==> src/rtl/rsign_ctrl.sv <==
// Control for the RSign binariser array: serial threshold loading into a shadow bank,
// commits between frames only, window gating and latency-aligned valid / frame_done.
module rsign_ctrl #(
    parameter int unsigned FM_DEPTH   = 64,
    parameter int unsigned PARA_WIDTH = 16,
    parameter int unsigned FM_SIZE    = 784,
    parameter int unsigned RSIGN_LAT  = 1
) (
    input  logic                                 clk,
    input  logic                                 rstn,
    input  logic                                 para_s_valid,
    input  logic [PARA_WIDTH-1:0]                para_s_data,
    output logic                                 para_s_ready,
    input  logic                                 win_valid,
    output logic                                 in_ready,
    output logic                                 rsign_valid,
    output logic [FM_DEPTH-1:0][PARA_WIDTH-1:0]  para_out,
    output logic                                 out_valid,
    output logic                                 frame_done,
    output logic                                 para_loaded,
    output logic [$clog2(FM_SIZE+1)-1:0]         win_cnt
);

    localparam int unsigned IdxW = (FM_DEPTH > 1) ? $clog2(FM_DEPTH) : 1;
    localparam int unsigned CntW = $clog2(FM_SIZE + 1);

    typedef enum logic [1:0] {StIdle, StReady, StRun, StDrain} state_e;

    state_e                               state_q, state_d;
    logic [IdxW-1:0]                      idx_q;
    logic                                 shadow_full_q;
    logic [FM_DEPTH-1:0][PARA_WIDTH-1:0]  shadow_q;
    logic [FM_DEPTH-1:0][PARA_WIDTH-1:0]  active_q;
    logic                                 para_loaded_q;
    logic [CntW-1:0]                      win_cnt_q, win_cnt_d;
    logic [RSIGN_LAT-1:0]                 vld_pipe_q, vld_pipe_d;
    logic [RSIGN_LAT-1:0]                 last_pipe_q, last_pipe_d;
    logic                                 beat, accept, last_acc, commit;

    assign para_s_ready = ~shadow_full_q;
    assign beat         = para_s_valid & ~shadow_full_q;
    assign accept       = win_valid & in_ready;
    assign rsign_valid  = accept;
    assign out_valid    = vld_pipe_q[RSIGN_LAT-1];
    assign frame_done   = out_valid & last_pipe_q[RSIGN_LAT-1];
    assign para_out     = active_q;
    assign para_loaded  = para_loaded_q;
    assign win_cnt      = win_cnt_q;

    // A pending set is only committed while no frame is in flight.
    assign commit = shadow_full_q &
                    ((state_q == StIdle) | (state_q == StReady) |
                     ((state_q == StDrain) & frame_done));

    assign last_acc = accept & ((state_q == StReady) ? (FM_SIZE == 1)
                                                     : (win_cnt_q == CntW'(FM_SIZE - 1)));

    // State register
    always_ff @(posedge clk or negedge rstn) begin
        if (!rstn) begin
            state_q <= StIdle;
        end else begin
            state_q <= state_d;
        end
    end

    // Next-state logic
    always_comb begin
        state_d = state_q;
        unique case (state_q)
            StIdle:  if (commit) state_d = StReady;
            StReady: if (accept) state_d = (FM_SIZE == 1) ? StDrain : StRun;
            StRun:   if (last_acc) state_d = StDrain;
            StDrain: if (frame_done) state_d = StReady;
            default: state_d = StIdle;
        endcase
    end

    // Output logic; in READY a full shadow bank blocks frame start so the commit wins
    always_comb begin
        in_ready = 1'b0;
        unique case (state_q)
            StIdle:  in_ready = 1'b0;
            StReady: in_ready = ~shadow_full_q;
            StRun:   in_ready = 1'b1;
            StDrain: in_ready = 1'b0;
            default: in_ready = 1'b0;
        endcase
    end

    always_ff @(posedge clk or negedge rstn) begin
        if (!rstn) begin
            idx_q         <= '0;
            shadow_full_q <= 1'b0;
            shadow_q      <= '0;
        end else if (beat) begin
            shadow_q[idx_q] <= para_s_data;
            if (idx_q == IdxW'(FM_DEPTH - 1)) begin
                idx_q         <= '0;
                shadow_full_q <= 1'b1;
            end else begin
                idx_q <= idx_q + IdxW'(1);
            end
        end else if (commit) begin
            shadow_full_q <= 1'b0;
        end
    end

    always_ff @(posedge clk or negedge rstn) begin
        if (!rstn) begin
            active_q      <= '0;
            para_loaded_q <= 1'b0;
        end else if (commit) begin
            active_q      <= shadow_q;
            para_loaded_q <= 1'b1;
        end
    end

    always_comb begin
        win_cnt_d = win_cnt_q;
        if ((state_q == StDrain) && frame_done) begin
            win_cnt_d = '0;
        end else if (accept) begin
            win_cnt_d = (state_q == StReady) ? CntW'(1) : win_cnt_q + CntW'(1);
        end
    end

    always_comb begin
        vld_pipe_d     = vld_pipe_q;
        last_pipe_d    = last_pipe_q;
        vld_pipe_d[0]  = accept;
        last_pipe_d[0] = last_acc;
        for (int i = 1; i < RSIGN_LAT; i++) begin
            vld_pipe_d[i]  = vld_pipe_q[i-1];
            last_pipe_d[i] = last_pipe_q[i-1];
        end
    end

    always_ff @(posedge clk or negedge rstn) begin
        if (!rstn) begin
            win_cnt_q   <= '0;
            vld_pipe_q  <= '0;
            last_pipe_q <= '0;
        end else begin
            win_cnt_q   <= win_cnt_d;
            vld_pipe_q  <= vld_pipe_d;
            last_pipe_q <= last_pipe_d;
        end
    end

endmodule

==> config.mk <==
export PLATFORM = ihp-sg13g2
export DESIGN_NAME = rsign_ctrl
export DESIGN_NICKNAME = d
export VERILOG_FILES = /design/src/rtl/rsign_ctrl.sv
export SDC_FILE = /design/constraint.sdc
export NUM_CORES = 2
export LEC_CHECK = 0
export BUFFER_PORTS_ARGS = -buffer_cell sg13g2_buf_2
export CORE_MARGIN = 24
export CORE_UTILIZATION = 50
export DETAILED_ROUTE_END_ITERATION = 12
export GPL_TIMING_DRIVEN = 0
export PLACE_DENSITY = 0.77
export SLEW_MARGIN = 20
export SYNTH_ARGS = -nofsm -noshare
export SYNTH_HDL_FRONTEND = slang
export SYNTH_SLANG_ARGS = --single-unit
==> constraint.sdc <==
create_clock -name clk -period 1.2 [get_ports clk]
set_clock_uncertainty 0.05 [all_clocks]
set_input_delay 0.24 -clock clk [delete_from_list [all_inputs] [get_ports clk]]
set_output_delay 0.24 -clock clk [all_outputs]
set_load 0.02 [all_outputs]
Yosys cells after proc, flatten, opt, wreduce, memory -nomap -nowiden
Cells that the tools add are included.
{ "word_totals": {"register_bits": 2070, "in_bits": 20, "output_inout_bits": 1040, "elab_cells": 183} }
{ "op_classes": {"add_sub_neg": 2, "order_cmp": 2, "n_eq_ne": 10, "mux": 17, "n_bitwise": 9, "reduce_logical": 8} }
{ "op_table": {"columns": ["op", "n"], "rows": [
  ["$bwmux 1024", 1],
  ["$demux 16 s6", 1],
  ["$mux 10", 3],
  ["$mux 16", 1],
  ["$add 10x1->10 const B", 1],
  ["$eq 10x10->1 const B", 1],
  ["$mux 2", 4],
  ["$ne 2x2->1 const B", 4],
  ["$pmux 2 s4", 1],
  ["$lt 6x7->1 const B", 1],
  ["$add 6x1->6 const B", 1],
  ["$and 1x1->1", 6],
  ["$eq 6x6->1 const B", 1],
  ["$ge 6x1->1 const B", 1],
  ["$mux 6", 1],
  ["$eq 2x2->1 const B", 2],
  ["$mux 1", 4],
  ["$reduce_and 4->1", 1],
  ["$reduce_bool 2->1", 2],
  ["$pmux 1 s3", 1],
  ["$eq 2x1->1 const B", 1],
  ["$logic_and 1x1->1", 2],
  ["$logic_not 2->1", 1],
  ["$ne 2x1->1 const B", 1],
  ["other kinds (4)", 5]
]} }

Longest topological paths before layout
{ "depth": {"word_depth": 7, "ltp_mapped": 9, "mapped_depth_nobuf": 5} }

Least setup slack after synthesis
OpenSTA, ideal clock, no wires.
{ "synth_path": {"path_kind": "input to register", "start": "in para_s_valid", "end": "reg shadow_q[981] in the netlist's numbering", "setup_ns": 0.122, "arrival_ns": 1.085, "t_required_ns": 1.028, "setup_slack_ns": -0.057, "stages": 9, "path_buffers": 5, "cell_sequence": "buf_8 -> nor2b_2 -> buf_8 -> nand4_1 -> buf_4 -> nor2_2 -> buf_8 -> buf_8 -> mux2_1"} }
{ "synth_via": {"elab_chain_cells": 1} }
{ "synth_lines": {"columns": ["element", "line", "text"], "rows": [
  ["start: declaration", "11", "input logic para_s_valid,"],
  ["$and 1x1->1", "41", "assign beat = para_s_valid & ~shadow_full_q;"],
  ["end signal: indexed assignment", "97", "shadow_q[idx_q] <= para_s_data;"],
  ["end: declaration", "32", "logic [FM_DEPTH-1:0][PARA_WIDTH-1:0] shadow_q;"]
]} }
Every way passes these cells.
A chain may end at the register's enable or synchronous reset.

==> flow_summary.rst <==
.. list-table::
   :header-rows: 1

   * - Metric
     - Value
   * - Number of instances in the synthesized netlist
     - 4712
   * - Total area of sequential cells
     - 0.101 mm2
   * - Tot Pwr
     - 0.160 W
   * - Slowest cell on the critical path
     - sg13g2_buf_1
   * - Critical path peak fanout
     - 8
   * - Net switching component of the power
     - 0.0233 W
   * - Post-synthesis net count
     - 4732
   * - Simple-gate share of the synthesized area
     - 0.959%
   * - Critical Setup Path Class
     - input port to async pin
   * - Internal power
     - 0.136 W
   * - Fill cell count
     - 11400
   * - Min-Delay Path Class
     - input port to register
   * - Post-layout net count
     - 7104
   * - Number of top-level pins
     - 1060
   * - Most Frequent Cell on Critical Path
     - sg13g2_buf_1
   * - TritonCTS clock tree
     - built
   * - Share of cells above drive strength 1
     - 28.8%
   * - Leakage dissipation
     - 8430 nW
   * - Port Buffer Count
     - 1041
   * - Area of the mapped netlist
     - 0.147 mm2
   * - Power density over cell area
     - 843 mW/mm2
   * - XOR/XNOR share of the synthesized area
     - 0.0693%
   * - Share of the synthesized area in compound gates (AO/OA/AOI/OAI)
     - 0.168%
   * - Worst Setup Start Kind
     - input port
   * - Share of the yosys chip area belonging to registers
     - 69.1%
   * - Violated checks
     - max-fanout violations, negative setup slack
   * - Clock latency reported for the late side of the worst-skew pair
     - 0.47 ns
   * - Number of sinks handled by clock tree synthesis
     - 2070
   * - Residual DRC count
     - 0
   * - Measured slew at the worst slew-check pin
     - 0.598 ns
   * - Clk network pwr share
     - 39.8%
   * - Total area of multi-input combinational cells
     - 0.0391 mm2
   * - N_taps
     - 0
   * - Maximum cell stage delay along the critical path
     - 0.26 ns
   * - Tcrit/Tclk final
     - 135%
   * - Clock Tree Root
     - sg13g2_buf_16
   * - Final critical path time including I/O delays and setup
     - 1.62 ns
   * - Global-route total usage across every layer
     - 13.2%
   * - Placer congestion estimate
     - 0.594
   * - Number of antenna violations at the first check in global routing
     - 7
   * - Wire length per cell
     - 54.1 um
   * - Peak ir drop on the vdd network
     - 40.0 mV
   * - Final Hold Viols
     - 0
   * - Vertical extent of the die
     - 590 um
   * - Drt via density
     - 6.97
   * - Clk buf depth
     - 4
   * - Critical Path End Type
     - async pin
   * - Post-detail-place hpwl
     - 286000 um
   * - Arr. time, crit path
     - 1.82 ns
   * - Fraction of power spent switching nets
     - 14.6%
   * - Start of the worst register-to-register path
     - state_q[0]$_DFFE_PN0P_
   * - Number of nets with antenna violations after routing
     - 0
   * - Std-Cell Rows
     - 142
   * - Critical Path Source
     - rstn
   * - DIE WIDTH
     - 590 um
   * - Number of unique standard cell types used by synthesis
     - 38
   * - Setup violations, final
     - 3287
   * - Setup repair after global routing missed its margin
     - true
   * - Yosys warning total
     - 1
   * - Required time reported for the critical path endpoint
     - 1.40 ns
   * - Depth of the CTS H-tree
     - 6
   * - Cells along the critical path
     - buf_2, buf_2, buf_2, buf_1, buf_1, buf_1, buf_1, buf_1
   * - Post-synthesis sequential element count
     - 2070
   * - Max Transition Viols Final
     - 0
   * - Start point of the worst min-delay path
     - para_s_valid
   * - Total core area
     - 0.291 mm2
   * - Status
     - finished with violations
   * - Total CTS buffers
     - 340
   * - Detailed-route via count
     - 49500
   * - Final worst-path setup slack
     - -0.421 ns
   * - Total global routing overflow
     - 0
   * - Global-route wire length before repair
     - 503000 um
   * - Most frequent standard cell in the layout excluding fill and tap cells
     - sg13g2_dfrbpq_1
   * - Mean Syn Cell Area
     - 31.1 um2
   * - Drt pass-1 iters
     - 5
   * - Layout Utilization
     - 65.2%
   * - Combinational family with the most area after synthesis
     - multiplexers
   * - Starting Density
     - 50.5%
   * - Layout overhead on the synthesized area
     - 29.2%
   * - Pin count of the biggest net entering global routing
     - 17
   * - Max-cap violation count
     - 0
   * - Max-fanout violation count
     - 3
   * - Via count of the first global-routing pass
     - 50900
   * - Clk pin slew, worst setup/hold paths
     - 0.02 ns
   * - Part of the total power dissipated in sequential elements
     - 58.7%
   * - FMAX
     - 617 MHz
   * - Full die area
     - 0.348 mm2
   * - Commonest cells after routing, fill and taps aside
     - sg13g2_dfrbpq_1, sg13g2_mux2_1, sg13g2_buf_2
   * - Mux share of post-synthesis cell area
     - 25.4%
   * - Combinational power share
     - 1.5%
   * - Slew headroom
     - 76.1%
   * - Wirelength, routed
     - 384000 um
   * - 1st-iter DRT viols
     - 3304
kinds of logic after synthesis:
| group | count (synthesis) |
|---|---|
| XOR/XNOR | 7 |
| buffers and inverters | 410 |
| AO/OA/AOI/OAI | 24 |
| multiplexers | 2050 |
| AND/OR/NAND/NOR | 151 |
| flip-flops | 2070 |
timing repair:
| action | 4_1_cts | 5_1_grt |
|---|---|---|
| endpoints found under the hold margin | 8 | 24 |
| hold buffers | 5 | 14 |
| setup buffers | 40 | 269 |
| resized for setup | 532 | 399 |
| setup endpoints to repair | 3872 | 3592 |
| pin swaps | 22 | 30 |
cell type report:
class,instances,area share (%)
Clock inverter,1,0.00383
Antenna cell,11,0.0316
Inverter,11,0.0421
Clock buffer,349,8.35
Sequential cell,2070,53.5
Multi-Input combinational cell,2232,20.7
Timing Repair Buffer,2037,12.4
Buffer,392,4.98
metrics by stage:
step                std cells  setup TNS (ns)  area (um2)  hold slack [ns]  setup WS, ns
global placement         5753               -      157000            0.253        -24.36
finish                   7103         -601.17      189000            0.204        -0.421
global route             7092         -892.17      189000          0.00576        -0.544
CTS                      6817         -496.83      182000          -0.0461        -0.340
floorplan                4712           -1.83      148000            0.249       -0.0263
detailed placement       6422        -2981.35      162000            0.254         -1.22
state kept, by name, summed over array words and instances, names as in the netlist:
signal         flops
state_q            2
idx_q              6
out_valid          1
para_loaded        1
shadow_full_q      1
shadow_q        1024
win_cnt           10
last_pipe_q        1
para_out        1024
cell usage after synthesis:
cell type | n | share of area (%)
sg13g2_dfrbpq_1 | 2070 | 69
sg13g2_mux2_1 | 2050 | 25
sg13g2_buf_4 | 140 | 1.4
sg13g2_buf_1 | 118 | 0.58
sg13g2_buf_8 | 113 | 1.8
sg13g2_nor2_1 | 42 | 0.21
sg13g2_nand2_1 | 21 | 0.10
sg13g2_nor2_2 | 16 | 0.12
sg13g2_buf_2 | 15 | 0.093
sg13g2_buf_16 | 13 | 0.40
sg13g2_nand3_1 | 12 | 0.074
sg13g2_o21ai_1 | 12 | 0.074
sg13g2_inv_1 | 10 | 0.037
sg13g2_nor2b_1 | 8 | 0.049
sg13g2_or2_1 | 6 | 0.037
sg13g2_and2_1 | 5 | 0.031
sg13g2_nand2b_1 | 5 | 0.031
sg13g2_nand4_1 | 5 | 0.037
sg13g2_nor3_1 | 5 | 0.031
sg13g2_xnor2_1 | 5 | 0.049
sg13g2_a21o_1 | 4 | 0.035
sg13g2_a21oi_1 | 4 | 0.025
sg13g2_nand2_2 | 4 | 0.030
sg13g2_nor2b_2 | 4 | 0.035
sg13g2_nor3_2 | 3 | 0.033
sg13g2_or3_1 | 3 | 0.026
sg13g2_a22oi_1 | 2 | 0.015
sg13g2_and4_1 | 2 | 0.020
sg13g2_nand2b_2 | 2 | 0.020
sg13g2_nand3b_1 | 2 | 0.017
sg13g2_nor4_1 | 2 | 0.015
sg13g2_or4_1 | 2 | 0.020
sg13g2_xor2_1 | 2 | 0.020
sg13g2_a21oi_2 | 1 | 0.0099
sg13g2_a221oi_1 | 1 | 0.0099
sg13g2_inv_4 | 1 | 0.0074
sg13g2_nor4_2 | 1 | 0.015
sg13g2_or2_2 | 1 | 0.0074
worst max-delay path, delay by kind of cell:
| kind | cells | cell delay, ns |
|---|---|---|
| buffers and inverters | 8 | 1.57 |
power by group through the flow:
stage               clock, W  combinational (W)  sequential (W)
floorplan                  0           0.000414          0.0945
global placement           0            0.00138          0.0973
detailed placement         0            0.00232          0.0945
CTS                   0.0631            0.00237          0.0938
global route          0.0657            0.00259          0.0938
finish                0.0636            0.00239          0.0938
path summary, 6_finish.rpt:
kind | slack (ns) | cells past startpoint | end
worst min register to register | 0.25 | 1 | para_out[28]$_DFFE_PN0P_
worst max register to register | -0.40 | 10 | para_out[137]$_DFFE_PN0P_
min in group asynchronous | 0.50 | 3 | idx_q[2]$_DFFE_PN0P_
max in group clk | -0.40 | 10 | para_out[137]$_DFFE_PN0P_
worst min-delay path | 0.20 | 6 | idx_q[5]$_DFFE_PN0P_
worst max-delay path | -0.42 | 8 | para_out[410]$_DFFE_PN0P_
per-layer routing:
layer   vias up  wire (um)  global-route usage, %  share of wire [%]
Metal5        -        339                      0              0.088
Metal4       20      16400                  0.803                4.3
Metal3     1237     171000                   21.8                 45
Metal2    25200     196000                   31.3                 51
Metal1    23100          -                      -                  -
Power figures use the tool's default switching activity.
